`src/rtl/inst_loader_if.sv`:
```
`default_nettype none
// ============================================================================
//  Module      : inst_loader_if
//  Description : Byte-stream input and instruction-memory write port of the
//                boot-time instruction loader, bundled as one interface.
//                  byte_valid / byte_data / byte_ready : stream handshake
//                  mem_we / mem_waddr / mem_wdata      : ROM write port
//                modport slave  : the loader's view (consumes bytes, writes)
//                modport master : the environment's view (supplies bytes,
//                                 observes writes)
//  Revision    : 1.0 - initial release
// ============================================================================
interface inst_loader_if #(
    parameter int ADDR_W = 10
);
    logic              byte_valid;
    logic [7:0]        byte_data;
    logic              byte_ready;
    logic              mem_we;
    logic [ADDR_W-1:0] mem_waddr;
    logic [31:0]       mem_wdata;

    modport master (
        output byte_valid,
        output byte_data,
        input  byte_ready,
        input  mem_we,
        input  mem_waddr,
        input  mem_wdata
    );

    modport slave (
        input  byte_valid,
        input  byte_data,
        output byte_ready,
        output mem_we,
        output mem_waddr,
        output mem_wdata
    );
endinterface
`default_nettype wire

```
`src/rtl/inst_loader.sv`:
```
`default_nettype none
// ============================================================================
//  Module      : inst_loader
//  Description : Boot-time instruction-memory writer. Takes a byte stream
//                (16-bit big-endian word count, then big-endian 32-bit words),
//                writes the words to consecutive ROM addresses starting at 0,
//                and keeps instruction fetch disabled until the whole image
//                is in memory.
//  Ports       : clk      - clock, rising edge
//                rst      - synchronous active-low reset
//                start    - begin a load (honoured in IDLE/DONE/ERR only)
//                bus      - inst_loader_if.slave: byte stream + ROM write port
//                fetch_ce - instruction-fetch enable, high only in DONE
//                busy     - load in progress
//                done     - last load completed successfully (level)
//                err      - last load aborted (level)
//  Options     : LOADER_CHECKSUM_EN - expect one trailing byte equal to the
//                XOR of all header and data bytes; mismatch ends in ERR.
//  Revision    : 1.0 - initial release
// ============================================================================
module inst_loader #(
    parameter int ADDR_W = 10
) (
    input  logic            clk,
    input  logic            rst,
    input  logic            start,
    inst_loader_if.slave    bus,
    output logic            fetch_ce,
    output logic            busy,
    output logic            done,
    output logic            err
);

    localparam logic [2:0] C_IDLE   = 3'd0;
    localparam logic [2:0] C_LEN_HI = 3'd1;
    localparam logic [2:0] C_LEN_LO = 3'd2;
    localparam logic [2:0] C_DATA   = 3'd3;
    localparam logic [2:0] C_CSUM   = 3'd4;
    localparam logic [2:0] C_DONE   = 3'd5;
    localparam logic [2:0] C_ERR    = 3'd6;

    // Largest legal word count; 17 bits so 2^16 is representable.
    localparam logic [16:0] C_MAX_WORDS = 17'd1 << ADDR_W;

    logic [2:0]        state_q,     state_d;
    logic [15:0]       count_q,     count_d;     // header, then words remaining
    logic [ADDR_W-1:0] addr_q,      addr_d;      // address of next word
    logic [1:0]        idx_q,       idx_d;       // byte lane within word
    logic [23:0]       word_q,      word_d;      // first three bytes of word
    logic              mem_we_q,    mem_we_d;
    logic [ADDR_W-1:0] mem_waddr_q, mem_waddr_d;
    logic [31:0]       mem_wdata_q, mem_wdata_d;
`ifdef LOADER_CHECKSUM_EN
    logic [7:0]        csum_q,      csum_d;
    logic              w_last_byte;
`endif

    logic        w_byte_ready;
    logic        w_xfer;
    logic        w_start_ok;
    logic [15:0] w_len;

    assign w_xfer     = bus.byte_valid && w_byte_ready;
    assign w_start_ok = start && ((state_q == C_IDLE) || (state_q == C_DONE) ||
                                  (state_q == C_ERR));
    // Full count as it stands once the low header byte is on the bus.
    assign w_len      = {count_q[15:8], bus.byte_data};
`ifdef LOADER_CHECKSUM_EN
    assign w_last_byte = (state_q == C_DATA) && w_xfer && (idx_q == 2'd3) &&
                         (count_q == 16'd1);
`endif

    // ------------------------------------------------------------------
    // State register
    // ------------------------------------------------------------------
    always_ff @(posedge clk) begin
        if (!rst) begin
            state_q <= C_IDLE;
        end else begin
            state_q <= state_d;
        end
    end

    // ------------------------------------------------------------------
    // Next-state logic
    // ------------------------------------------------------------------
    always_comb begin
        state_d = state_q;
        case (state_q)
            C_IDLE, C_DONE, C_ERR: begin
                if (start) state_d = C_LEN_HI;
            end
            C_LEN_HI: begin
                if (w_xfer) state_d = C_LEN_LO;
            end
            C_LEN_LO: begin
                if (w_xfer) begin
                    if ({1'b0, w_len} > C_MAX_WORDS) begin
                        state_d = C_ERR;
                    end else if (w_len == 16'd0) begin
`ifdef LOADER_CHECKSUM_EN
                        state_d = C_CSUM;
`else
                        state_d = C_DONE;
`endif
                    end else begin
                        state_d = C_DATA;
                    end
                end
            end
            C_DATA: begin
`ifdef LOADER_CHECKSUM_EN
                // The final write lands while the checksum byte is awaited.
                if (w_last_byte) state_d = C_CSUM;
`else
                // count_q==0 here is a drain cycle: the final write strobe is
                // on the bus, so DONE (and fetch_ce) follows one cycle later.
                if (count_q == 16'd0) state_d = C_DONE;
`endif
            end
            C_CSUM: begin
`ifdef LOADER_CHECKSUM_EN
                if (w_xfer) state_d = (bus.byte_data == csum_q) ? C_DONE : C_ERR;
`else
                state_d = C_IDLE;
`endif
            end
            default: state_d = C_IDLE;
        endcase
    end

    // ------------------------------------------------------------------
    // Output decode
    // ------------------------------------------------------------------
    always_comb begin
        w_byte_ready = 1'b0;
        busy         = 1'b0;
        fetch_ce     = 1'b0;
        done         = 1'b0;
        err          = 1'b0;
        case (state_q)
            C_LEN_HI, C_LEN_LO, C_CSUM: begin
                w_byte_ready = 1'b1;
                busy         = 1'b1;
            end
            C_DATA: begin
                w_byte_ready = (count_q != 16'd0);
                busy         = 1'b1;
            end
            C_DONE: begin
                fetch_ce = 1'b1;
                done     = 1'b1;
            end
            C_ERR: begin
                err = 1'b1;
            end
            default: begin
                w_byte_ready = 1'b0;
            end
        endcase
    end

    assign bus.byte_ready = w_byte_ready;
    assign bus.mem_we     = mem_we_q;
    assign bus.mem_waddr  = mem_waddr_q;
    assign bus.mem_wdata  = mem_wdata_q;

    // ------------------------------------------------------------------
    // Datapath next values
    // ------------------------------------------------------------------
    always_comb begin
        count_d     = count_q;
        addr_d      = addr_q;
        idx_d       = idx_q;
        word_d      = word_q;
        mem_we_d    = 1'b0;
        mem_waddr_d = mem_waddr_q;
        mem_wdata_d = mem_wdata_q;
`ifdef LOADER_CHECKSUM_EN
        csum_d      = csum_q;
        if (w_xfer && (state_q != C_CSUM)) csum_d = csum_q ^ bus.byte_data;
        if (w_start_ok) csum_d = 8'd0;
`endif
        if (w_start_ok) begin
            count_d = 16'd0;
            addr_d  = '0;
            idx_d   = 2'd0;
        end else if (w_xfer) begin
            case (state_q)
                C_LEN_HI: count_d[15:8] = bus.byte_data;
                C_LEN_LO: count_d       = w_len;
                C_DATA: begin
                    idx_d = idx_q + 2'd1;
                    case (idx_q)
                        2'd0: word_d[23:16] = bus.byte_data;
                        2'd1: word_d[15:8]  = bus.byte_data;
                        2'd2: word_d[7:0]   = bus.byte_data;
                        default: begin
                            mem_we_d    = 1'b1;
                            mem_waddr_d = addr_q;
                            mem_wdata_d = {word_q, bus.byte_data};
                            addr_d      = addr_q + ADDR_W'(1);
                            count_d     = count_q - 16'd1;
                        end
                    endcase
                end
                default: count_d = count_q;
            endcase
        end
    end

    always_ff @(posedge clk) begin
        if (!rst) begin
            count_q     <= 16'd0;
            addr_q      <= '0;
            idx_q       <= 2'd0;
            word_q      <= 24'd0;
            mem_we_q    <= 1'b0;
            mem_waddr_q <= '0;
            mem_wdata_q <= 32'd0;
`ifdef LOADER_CHECKSUM_EN
            csum_q      <= 8'd0;
`endif
        end else begin
            count_q     <= count_d;
            addr_q      <= addr_d;
            idx_q       <= idx_d;
            word_q      <= word_d;
            mem_we_q    <= mem_we_d;
            mem_waddr_q <= mem_waddr_d;
            mem_wdata_q <= mem_wdata_d;
`ifdef LOADER_CHECKSUM_EN
            csum_q      <= csum_d;
`endif
        end
    end

endmodule
`default_nettype wire

```
`src/flat_wrapper.sv`:
```
// flat-port wrapper written by rule: the top's interface ports become plain ports
module inst_loader_flat 
#(
    parameter int ADDR_W = 10
)
  (clk, rst, start, fetch_ce, busy, done, err, bus_byte_valid, bus_byte_data, bus_byte_ready, bus_mem_we, bus_mem_waddr, bus_mem_wdata);
  inst_loader_if #(.ADDR_W(ADDR_W)) bus_i ();
  input  logic clk;
  input  logic rst;
  input  logic start;
  output logic fetch_ce;
  output logic busy;
  output logic done;
  output logic err;
  input wire logic [$bits(bus_i.byte_valid)-1:0] bus_byte_valid;
  input wire logic [$bits(bus_i.byte_data)-1:0] bus_byte_data;
  output wire logic [$bits(bus_i.byte_ready)-1:0] bus_byte_ready;
  output wire logic [$bits(bus_i.mem_we)-1:0] bus_mem_we;
  output wire logic [$bits(bus_i.mem_waddr)-1:0] bus_mem_waddr;
  output wire logic [$bits(bus_i.mem_wdata)-1:0] bus_mem_wdata;
  assign bus_i.byte_valid = bus_byte_valid;
  assign bus_i.byte_data = bus_byte_data;
  assign bus_byte_ready = bus_i.byte_ready;
  assign bus_mem_we = bus_i.mem_we;
  assign bus_mem_waddr = bus_i.mem_waddr;
  assign bus_mem_wdata = bus_i.mem_wdata;
  inst_loader #(.ADDR_W(ADDR_W)) u_core (.clk(clk), .rst(rst), .start(start), .bus(bus_i), .fetch_ce(fetch_ce), .busy(busy), .done(done), .err(err));
endmodule
```
`config.mk`:
```
export PLATFORM = asap7
export DESIGN_NAME = inst_loader_flat
export DESIGN_NICKNAME = d
export VERILOG_FILES = /design/src/rtl/inst_loader_if.sv /design/src/rtl/inst_loader.sv /design/src/flat_wrapper.sv
export SDC_FILE = /design/constraint.sdc
export NUM_CORES = 1
export LEC_CHECK = 0
export BUFFER_PORTS_ARGS = -buffer_cell BUFx2_ASAP7_75t_R
export CORE_MARGIN = 1.5
export CORE_UTILIZATION = 39
export CORNER = TC
export CTS_CLUSTER_DIAMETER = 10
export DETAILED_ROUTE_END_ITERATION = 6
export GPL_TIMING_DRIVEN = 0
export PLACE_DENSITY_LB_ADDON = 0.05
export SYNTH_ARGS = -nofsm -noshare
export SYNTH_HDL_FRONTEND = slang
export SYNTH_SLANG_ARGS = --single-unit
```
`constraint.sdc`:
```
# times in ps, capacitances in fF
create_clock -name clk -period 810 [get_ports clk]
set_clock_uncertainty 10 [all_clocks]
set_input_delay 162 -clock clk [delete_from_list [all_inputs] [get_ports clk]]
set_output_delay 162 -clock clk [all_outputs]
set_load 2 [all_outputs]
```
==> results of run 1 <==
## cell type report
class / instances / area, um2 / share of cell area (%)
plain buffers: 41 / 3.59 / 4.52
clock buffers: 12 / 1.18 / 1.49
clock inverters: 4 / 0.627 / 0.790
inverters: 80 / 3.51 / 4.43
multi-input cells: 321 / 34.7 / 43.8
flip-flops and latches: 98 / 28.6 / 36.0
well taps: 98 / 2.86 / 3.60
repair buffers: 59 / 4.30 / 5.42
## synthesized netlist by cell type
library cell / number / area (um2)
AND5x1: 2 / 0.233
AO222x2: 1 / 0.175
NOR2x1: 13 / 1.14
BUFx4f: 3 / 0.350
OA31x2: 3 / 0.656
INVx1: 79 / 3.46
AOI21x1: 8 / 0.933
OA221x2: 2 / 0.467
OR3x2: 1 / 0.102
OR4x2: 7 / 0.816
OAI22x1: 3 / 0.437
DFFHQNx1: 98 / 28.6
OA22x2: 1 / 0.146
XOR2x2: 1 / 0.160
OA21x2: 14 / 1.43
OR5x2: 1 / 0.131
XNOR2x2: 4 / 0.642
OAI21x1: 9 / 1.05
AND3x1: 22 / 1.92
OR5x1: 1 / 0.117
OR3x1: 9 / 0.787
AND2x2: 19 / 1.66
AND4x1: 4 / 0.408
BUFx6f: 5 / 0.729
BUFx2: 26 / 1.90
AND5x2: 1 / 0.292
AO32x1: 7 / 0.816
AO21x1: 17 / 1.49
AO22x1: 4 / 0.525
NOR3x1: 1 / 0.160
OA211x2: 72 / 8.40
NOR3x2: 2 / 0.583
NAND3x1: 1 / 0.160
AOI211x1: 2 / 0.350
OR4x1: 16 / 1.63
AND4x2: 3 / 0.350
OR2x2: 3 / 0.262
NAND2x1: 63 / 5.51
INVx2: 1 / 0.0583
BUFx3: 7 / 0.612
AOI221x1: 3 / 0.612
OA222x2: 1 / 0.175
## cells by family (layout without fill, tap and decap cells)
group / Yosys count / after routing / share of synthesized area, %
flops: 98 / 98 / 40.6
buf+inv: 121 / 196 / 10.1
xor+xnor: 5 / 5 / 1.14
simple gates: 169 / 169 / 23.1
compound gates: 147 / 147 / 25.1
## flip-flops by register name, summed over array words and instances (netlist names)
register,flops
u_core.addr_q,10
u_core.bus.mem_waddr,10
u_core.bus.mem_wdata,32
u_core.bus.mem_we,1
u_core.count_q,16
u_core.idx_q,2
u_core.state_q,3
u_core.word_q,24
## report_power, final
group	leakage, uW	switching (uW)	internal, uW	total (uW)
combinational	0.0546	105	77.8	183
clock	0.00187	52.0	28.1	80.1
sequential	0.0215	5.13	153	158
total	0.0779	162	258	420
## worst register-to-register path: cells and delay by family (launching register included)
family	cells	stage delay (ps)
AO/OA/AOI/OAI	1	28
flip-flops	1	80
buffers and inverters	3	91
AND/OR/NAND/NOR	4	145
## how the worst max path moves through the flow
stage,slack [ps],end
finish,314,bus_byte_ready
global route,296,bus_byte_ready
CTS,310,bus_byte_ready
detailed placement,368,u_core.word_q[6]$_SDFFE_PN0P_
global placement,368,u_core.word_q[6]$_SDFFE_PN0P_
floorplan,415,u_core.word_q[7]$_SDFFE_PN0P_
## routing by layer
layer  wire length, um  part of all wire (%)  up-vias  track usage [%]
M7                   0                     0        -                0
M6                   0                     0        0                0
M5                  37                   2.2        2             1.84
M4                 111                   6.6       42             1.79
M3                 828                    49      238             15.7
M2                 708                    42     2824             17.7
M1                   -                     -     2013                -
## per-stage QoR
stage	area [um2]	hold WS, ps
after floorplan	70.4	46.6
after global placement	77.6	48.8
after detailed placement	77.6	49.2
after CTS	79.4	48.4
after global routing	79.4	49.3
final	79.4	47.6
==> summary.md, run 1 <==
| Metric | Value |
|---|---|
| Synth cell types | `42` |
| Critical path startpoint | `u_core.state_q[1]$_SDFFE_PN0P_` |
| Seq/Total Area, Yosys | `40.6%` |
| Most frequent CP cell | `BUFx2` |
| First-pass GRT wire length | `2.57 mm` |
| Placer Congestion | `0.533` |
| PostCTS Resize Cnt | `0` |
| Final Util | `44.8%` |
| Commonest non-fill, non-tap cells in the layout | `DFFHQNx1 (98), BUFx2 (87), INVx1 (79), OA211x2 (72), NAND2x1 (63)` |
| H-tree depth | `3` |
| Hold Violations, Final | `0` |
| Buffers on Ports | `59` |
| Commonest non-fill, non-tap cell in the layout | `DFFHQNx1` |
| # Max-Cap Violations | `0` |
| Min-Delay Path Depth | `1` |
| Placed Cells incl. Taps | `697` |
| Via count | `5119` |
| Initial core utilization | `39.7%` |
| Critical path required time | `638 ps` |
| DR WL/cell | `2.36 um` |
| Buffer count from post-CTS setup fixing | `0` |
| FMAX | `2.01 GHz` |
| Hold buffers post-CTS | `0` |
| Cell area after synthesis | `70.4 um2` |
| Setup ws final | `314 ps` |
| Slowest stage delay, CP | `52 ps` |
| Non-filler cells, final | `713` |
| CP bufs+invs | `4` |
| Synthesized area per cell | `0.130 um2` |
| CTS tree | `built` |
| Static Leak | `0.0779 uW` |
| Syn nets | `552` |
| Worst Hold Class | `flop to flop` |
| Pin count of the biggest net entering global routing | `17` |
| Worst Reg2Reg Path Length in Cells | `8` |
| Post-synthesis cell count | `540` |
| Die Footprint | `270 um2` |
| Worst Path Arrival | `324 ps` |
| Core Region | `177 um2` |
| Crit end category | `output pin` |
| Worst slew pin tran | `105 ps` |
| Final Power | `420 uW` |
| Hpwl dp | `1.21 mm` |
| Peak supply drop | `1.70 mV` |
| Share of cells above drive strength 1 | `41.1%` |
| Final worst-path cycle share | `61.3%` |
| Via-to-Cell Ratio | `7.18` |
| GRT Util Overall | `7.67%` |
| Outcome | `finished, final reports clean` |
| Root buffer cell | `BUFx4` |
| Hold endpoint | `u_core.addr_q[8]$_SDFFE_PP0P_` |
| Slew margin rel. | `67.3%` |
| FF-to-FF End | `u_core.bus.mem_wdata[26]$_SDFFE_PN0P_` |
| Crit path time final | `496 ps` |
| Vias in the first global route | `4714` |
| DRC viols | `0` |
| Cell-by-cell trace of the critical path | `BUFx2 -> BUFx2 -> OR3x1 -> BUFx2 -> OAI21x1 -> BUFx2` |
| Max clock buf depth | `2` |
| CTS sink count | `98` |
| Fin nets | `622` |
| RSZ-0062 raised after global routing | `false` |
| Slowest CP cell | `DFFHQNx1` |
| Setup slack at placement | `368 ps` |
| R2r setup slk | `444 ps` |
| Total CTS buffers | `9` |
| TritonRoute pass-1 iters | `3` |
| Reg-to-reg startpoint | `u_core.count_q[0]$_SDFFE_PP0P_` |
| PwrDens | `5300 nW/um2` |
| GRT Residual Overflow | `0` |
| # setup viols final | `0` |
| Die Y | `16.4 um` |
| CP startpoint kind | `flop` |
| #FFs+latches synth | `98` |
| Final wirelength | `1.69 mm` |
| Ant diodes | `0` |
| Ports | `60` |
| Syn. warnings | `1` |
| Die width | `16.4 um` |
| Critical path peak fanout | `10` |
| Clock transition at the registers of the reported paths | `30 ps` |
| Final Slew Violations | `0` |
| Clock Latency Late Sink | `67 ps` |
| Hold Crit Start | `u_core.addr_q[8]$_SDFFE_PP0P_` |
| Critical path's top delay family | `buffers and inverters` |
| Crit Path Class | `flop to output pin` |
| CP Depth | `6` |
| Filler instances | `915` |
| DRT antenna net count | `0` |
| Setup TNS | `0 ps` |
| Violation count after the first detailed-route iteration | `109` |
| Std cell rows | `49` |
| Area delta synth->final | `12.7%` |
No activity file was read; power rests on OpenSTA's default activity.
==> run 2: changes to the inputs <==
- clock period: 810 -> 425 ps (I/O delays scaled with it)
==> run 2 against run 1 <==
Setup slack worse by 300 ps. Hold slack worse by 0.19 ps. Sequential cell count unchanged. Power up 91%. Cell count unchanged. Critical path depth unchanged. Non-clock buffer count unchanged. Sequential share of layout area about the same. Via count down 0.29%. Die area unchanged.
==> summary.md, run 2 (same netlist as run 1, synthesis figures left out) <==
| Metric | Value |
|---|---|
| Crit end category | `output pin (unchanged)` |
| Placer Congestion | `0.533 (unchanged)` |
| Total CTS buffers | `9 (unchanged)` |
| Area delta synth->final | `12.8% (was 12.7%)` |
| Root buffer cell | `BUFx4 (unchanged)` |
| Via-to-Cell Ratio | `7.16 (was 7.18)` |
| DP Area | `77.6 um2 (unchanged)` |
| FMAX | `2.46 GHz` |
| Final worst-path cycle share | `95.8%` |
| Max clock buf depth | `2 (unchanged)` |
| Vias in the first global route | `4714 (unchanged)` |
| CTS sink count | `98 (unchanged)` |
| Clock Latency Late Sink | `67 ps (about the same)` |
| Share of cells above drive strength 1 | `41.5% (was 41.1%)` |
| Setup TNS | `0 ps (unchanged)` |
| Pin count of the biggest net entering global routing | `17 (unchanged)` |
| Critical path required time | `330 ps (was 638 ps)` |
| PwrDens | `10100 nW/um2 (was 5300 nW/um2)` |
| Crit Path Class | `flop to output pin (unchanged)` |
| Worst Hold Class | `flop to flop (unchanged)` |
| Core Region | `177 um2 (unchanged)` |
| First-pass GRT wire length | `2.57 mm (unchanged)` |
| Violation count after the first detailed-route iteration | `106 (was 109)` |
| Non-filler cells, final | `713 (unchanged)` |
| Buffers on Ports | `59 (unchanged)` |
| TritonRoute pass-1 iters | `3 (unchanged)` |
| Critical path peak fanout | `10 (unchanged)` |
| Worst Path Arrival | `312 ps (was 324 ps)` |
| CTS tree | `built (unchanged)` |
| DRC viols | `0 (unchanged)` |
| Peak supply drop | `3.26 mV (was 1.70 mV)` |
| Final Slew Violations | `0 (unchanged)` |
| Max reg flops | `32 (unchanged)` |
| # Max-Cap Violations | `0 (unchanged)` |
| Die width | `16.4 um (unchanged)` |
| DR WL/cell | `2.37 um (was 2.36 um)` |
| Worst Hold Slack | `47.4 ps (was 47.6 ps)` |
| Commonest non-fill, non-tap cells in the layout | `DFFHQNx1 (97), BUFx2 (86), INVx1 (79), OA211x2 (72), NAND2x1 (63) (was DFFHQNx1 (98), BUFx2 (87), INVx1 (79), OA211x2 (72), NAND2x1 (63))` |
| DRT antenna net count | `0 (unchanged)` |
| Crit path time final | `407 ps` |
| Hold Violations, Final | `0 (unchanged)` |
| Worst slew pin tran | `104 ps (was 105 ps)` |
| Ant diodes | `0 (unchanged)` |
| Final Util | `44.8% (about the same)` |
| RSZ-0062 raised after global routing | `false (unchanged)` |
| GRT Util Overall | `7.67% (unchanged)` |
| # setup viols final | `0 (unchanged)` |
| Initial core utilization | `39.7% (unchanged)` |
| GRT Residual Overflow | `0 (unchanged)` |
| Placed Cells incl. Taps | `697 (unchanged)` |
| Commonest non-fill, non-tap cell in the layout | `DFFHQNx1 (unchanged)` |
| Die Y | `16.4 um (unchanged)` |
| Ports | `60 (unchanged)` |
| Std cell rows | `49 (unchanged)` |
| H-tree depth | `3 (unchanged)` |
| Clock transition at the registers of the reported paths | `30 ps (about the same)` |
| Outcome | `finished, final reports clean (unchanged)` |
| CP startpoint kind | `flop (unchanged)` |
| Slew margin rel. | `67.4% (was 67.3%)` |
| Final wirelength | `1.69 mm (about the same)` |
| Via count | `5104 (was 5119)` |
| Die Footprint | `270 um2 (unchanged)` |
| Hpwl dp | `1.21 mm (unchanged)` |
| Post-route cell area | `79.4 um2 (about the same)` |
| Static Leak | `0.0781 uW (was 0.0779 uW)` |
| Fin nets | `622 (unchanged)` |
==> run 2: changes by cell type in the layout (fill, tap and decap cells not counted) <==
cell	change
BUFx2	-1
BUFx3	+1
DFFHQNx1	-1
DFFHQNx2	+1
OR3x1	-1
OR3x2	+1
==> run 2: final cells by class <==
type | instances | area [um2]
Fill cell | 912 | 97.8
Multi-Input combinational cell | 321 | 34.7
Sequential cell | 98 | 28.6
Timing Repair Buffer | 59 | 4.30
Buffer | 41 | 3.60
Inverter | 80 | 3.51
Tap cell | 98 | 2.86
Clock buffer | 12 | 1.18
Clock inverter | 4 | 0.627
==> run 2: report_power, final <==
part	switching (uW)	leakage (uW)	total (uW)	internal (uW)
logic	200	0.0547	349	149
registers	9.79	0.0215	301	291
clock network	99.6	0.00187	153	53.6
total	309	0.0781	803	493
==> run 2: worst paths after layout <==
kind / depth (start not counted) / endpoint / slack [ps] / startpoint
min: 1 / u_core.addr_q[8]$_SDFFE_PP0P_ / 47 / u_core.addr_q[8]$_SDFFE_PP0P_
max: 6 / bus_byte_ready / 18 / u_core.state_q[1]$_SDFFE_PN0P_
min reg2reg: 1 / u_core.addr_q[8]$_SDFFE_PP0P_ / 47 / u_core.addr_q[8]$_SDFFE_PP0P_
max reg2reg: 8 / u_core.bus.mem_wdata[26]$_SDFFE_PN0P_ / 65 / u_core.count_q[0]$_SDFFE_PP0P_
==> run 2: layer usage <==
layer | routed length (um) | track usage, % | vias to the layer above | share of wire, %
M7 | 0 | 0 | - | 0
M6 | 0 | 0 | 0 | 0
M5 | 37 | 1.84 | 2 | 2.2
M4 | 113 | 1.79 | 44 | 6.7
M3 | 830 | 15.7 | 231 | 49
M2 | 707 | 17.7 | 2814 | 42
M1 | - | - | 2013 | -
==> run 2: repair_timing <==
| item | CTS | global route |
|---|---|---|
| gates resized for setup | 0 | 3 |
| hold buffers | 0 | 0 |
| setup buffers | 0 | 0 |
| hold endpoints to repair | 0 | 0 |
| endpoints found under the setup margin | 0 | 1 |
==> run 2: worst max-delay path, cell delays in order (launching register included) <==
cell      delay [ps]
DFFHQNx1          52
BUFx2             31
BUFx2             39
OR3x2             50
BUFx3             32
OAI21x1           16
BUFx2             23
==> run 2: per-stage QoR <==
stage                     power (uW)  setup slack [ps]
after floorplan                  610               100
after global placement           659              59.9
after detailed placement         660              60.2
after CTS                        803              1.87
after global routing             828              1.49
final                            803              17.9
==> run 3: changes to the inputs <==
- CORE_MARGIN: 1.5 -> default
==> run 3 against run 2 <==
Critical path depth is 1 lower. Setup slack got worse by 0.56 ps. Sequential power is essentially flat. Sequential cell count stayed put. Non-clock buffer count shrank 1. Power is 4.5% higher. Wire length shrank 0.30%. Cell count shrank 0.14%. Clock-buffer cell count shrank 1. Via count rose by 1.9%.
==> summary.md, run 3 (same netlist as run 1, synthesis figures left out) <==
| Metric | Value |
|---|---|
| Outcome | `finished, final reports clean (unchanged)` |
| Ant diodes | `0 (unchanged)` |
| Placer Congestion | `0.533 (about the same)` |
| Buffer count from post-CTS setup fixing | `0 (unchanged)` |
| Fin nets | `621 (was 622)` |
| Commonest non-fill, non-tap cells in the layout | `DFFHQNx1 (97), BUFx2 (84), INVx1 (79), OA211x2 (72), NAND2x1 (63) (was DFFHQNx1 (97), BUFx2 (86), INVx1 (79), OA211x2 (72), NAND2x1 (63))` |
| DRC viols | `0 (unchanged)` |
| Total CTS buffers | `9 (unchanged)` |
| Crit end category | `output pin (unchanged)` |
| Via count | `5202 (was 5104)` |
| H-tree depth | `3 (unchanged)` |
| Worst Path Arrival | `313 ps (was 312 ps)` |
| Violation count after the first detailed-route iteration | `190 (was 106)` |
| Core Region | `177 um2 (unchanged)` |
| Pin count of the biggest net entering global routing | `19 (was 17)` |
| Critical path peak fanout | `10 (unchanged)` |
| DRT antenna net count | `0 (unchanged)` |
| Vias in the first global route | `4774 (was 4714)` |
| CP startpoint kind | `flop (unchanged)` |
| Hold Violations, Final | `0 (unchanged)` |
| Max clock buf depth | `2 (unchanged)` |
| Slew margin rel. | `66.0% (was 67.4%)` |
| Peak supply drop | `2.62 mV (was 3.26 mV)` |
| Critical path required time | `330 ps (about the same)` |
| Die width | `15.4 um (was 16.4 um)` |
| Critical path startpoint | `u_core.count_q[0]$_SDFFE_PP0P_ (was u_core.state_q[1]$_SDFFE_PN0P_)` |
| CTS tree | `built (unchanged)` |
| Filler instances | `921 (was 912)` |
| RSZ-0062 raised after global routing | `false (unchanged)` |
| Max reg flops | `32 (unchanged)` |
| Clock transition at the registers of the reported paths | `33 ps (was 30 ps)` |
| Commonest non-fill, non-tap cell in the layout | `DFFHQNx1 (unchanged)` |
| Hold Crit Start | `bus_byte_data[1] (was u_core.addr_q[8]$_SDFFE_PP0P_)` |
| GRT Util Overall | `8.54% (was 7.67%)` |
| Initial core utilization | `39.7% (unchanged)` |
| Static Leak | `0.0788 uW (was 0.0781 uW)` |
| CTS sink count | `98 (unchanged)` |
| Die Footprint | `238 um2 (was 270 um2)` |
| Final worst-path cycle share | `95.9% (was 95.8%)` |
| Clock Latency Late Sink | `69 ps (was 67 ps)` |
| Reg-to-reg startpoint | `u_core.count_q[0]$_SDFFE_PP0P_ (unchanged)` |
| FMAX | `2.45 GHz (was 2.46 GHz)` |
| Area delta synth->final | `14.0% (was 12.8%)` |
| Worst Hold Class | `primary input to flop (was flop to flop)` |
| # setup viols final | `0 (unchanged)` |
| Final Slew Violations | `0 (unchanged)` |
| Ports | `60 (unchanged)` |
| Root buffer cell | `BUFx4 (unchanged)` |
| PostCTS Resize Cnt | `0 (unchanged)` |
| Register Area | `28.6 um2 (unchanged)` |
| Buffers on Ports | `59 (unchanged)` |
| M3 routed WL | `822 um (was 830 um)` |
| Crit Path Class | `flop to output pin (unchanged)` |
| Final wirelength | `1.68 mm (was 1.69 mm)` |
| Multi-input gate area | `34.7 um2 (about the same)` |
| DR WL/cell | `2.37 um (about the same)` |
| Crit path time final | `408 ps (was 407 ps)` |
| Worst slew pin tran | `109 ps (was 104 ps)` |
| GRT Residual Overflow | `0 (unchanged)` |
| Routed length on M2 | `720 um (was 707 um)` |
| Hold buffers post-CTS | `0 (unchanged)` |
| Non-filler cells, final | `712 (was 713)` |
| PwrDens | `10400 nW/um2 (was 10100 nW/um2)` |
| Wire length on M4 | `104 um (was 113 um)` |
| Std cell rows | `49 (unchanged)` |
| # Max-Cap Violations | `0 (unchanged)` |
| Via-to-Cell Ratio | `7.31 (was 7.16)` |
| Setup TNS | `0 ps (unchanged)` |
| Hpwl dp | `1.18 mm (was 1.21 mm)` |
| First-pass GRT wire length | `2.56 mm (was 2.57 mm)` |
| Placed Cells incl. Taps | `697 (unchanged)` |
| Share of cells above drive strength 1 | `41.2% (was 41.5%)` |
| TritonRoute pass-1 iters | `3 (unchanged)` |
| Die Y | `15.4 um (was 16.4 um)` |
==> run 3: layout make-up <==
| type | count | area share (%) |
|---|---|---|
| clock buffers | 11 | 1.94 |
| well taps | 98 | 3.56 |
| inverters | 80 | 4.38 |
| clock inverters | 5 | 1.53 |
| repair buffers | 59 | 5.36 |
| multi-input cells | 321 | 43.3 |
| plain buffers | 40 | 4.38 |
| flip-flops and latches | 98 | 35.6 |
==> run 3: per-stage QoR <==
step	worst slack (ps)	utilization, %	hold WS [ps]	power (uW)	instance area (um2)
6_report	17.4	45.3	48.7	839	80.3
5_1_grt	6.02	45.3	45.0	864	80.3
4_1_cts	4.04	45.4	47.5	840	80.4
3_5_place_dp	59.8	43.8	53.1	661	77.6
3_3_place_gp	58.3	43.8	53.0	659	77.6
2_1_floorplan	100	-	46.6	610	70.4
==> run 3: final timing paths <==
check / cells past startpoint / slack [ps] / end
worst min register to register: 1 / 52 / u_core.addr_q[8]$_SDFFE_PP0P_
worst max register to register: 8 / 70 / u_core.bus.mem_wdata[24]$_SDFFE_PN0P_
worst min-delay path: 3 / 49 / u_core.count_q[9]$_SDFFE_PP0P_
worst max-delay path: 5 / 17 / bus_byte_ready
==> run 3: report_power, final <==
part	switching (uW)	internal [uW]	total [uW]	leakage, uW
sequential	10.2	291	301	0.0215
combinational	202	147	350	0.0545
clock	107	80.9	188	0.00285
==> run 3: per-layer routing <==
metal,track usage [%],vias up,share of wire [%]
M1,-,2011,-
M2,20.3,2913,43
M3,17.1,239,49
M4,2.07,39,6.2
M5,1.98,0,2.2
M6,0,0,0
M7,0,-,0
==> run 3: critical path: stages, from the launching register on <==
cell and delay, ps:
DFFHQNx2 77, AND5x2 53, AND4x2 48, BUFx6f 26, OAI21x1 12, BUFx2 23
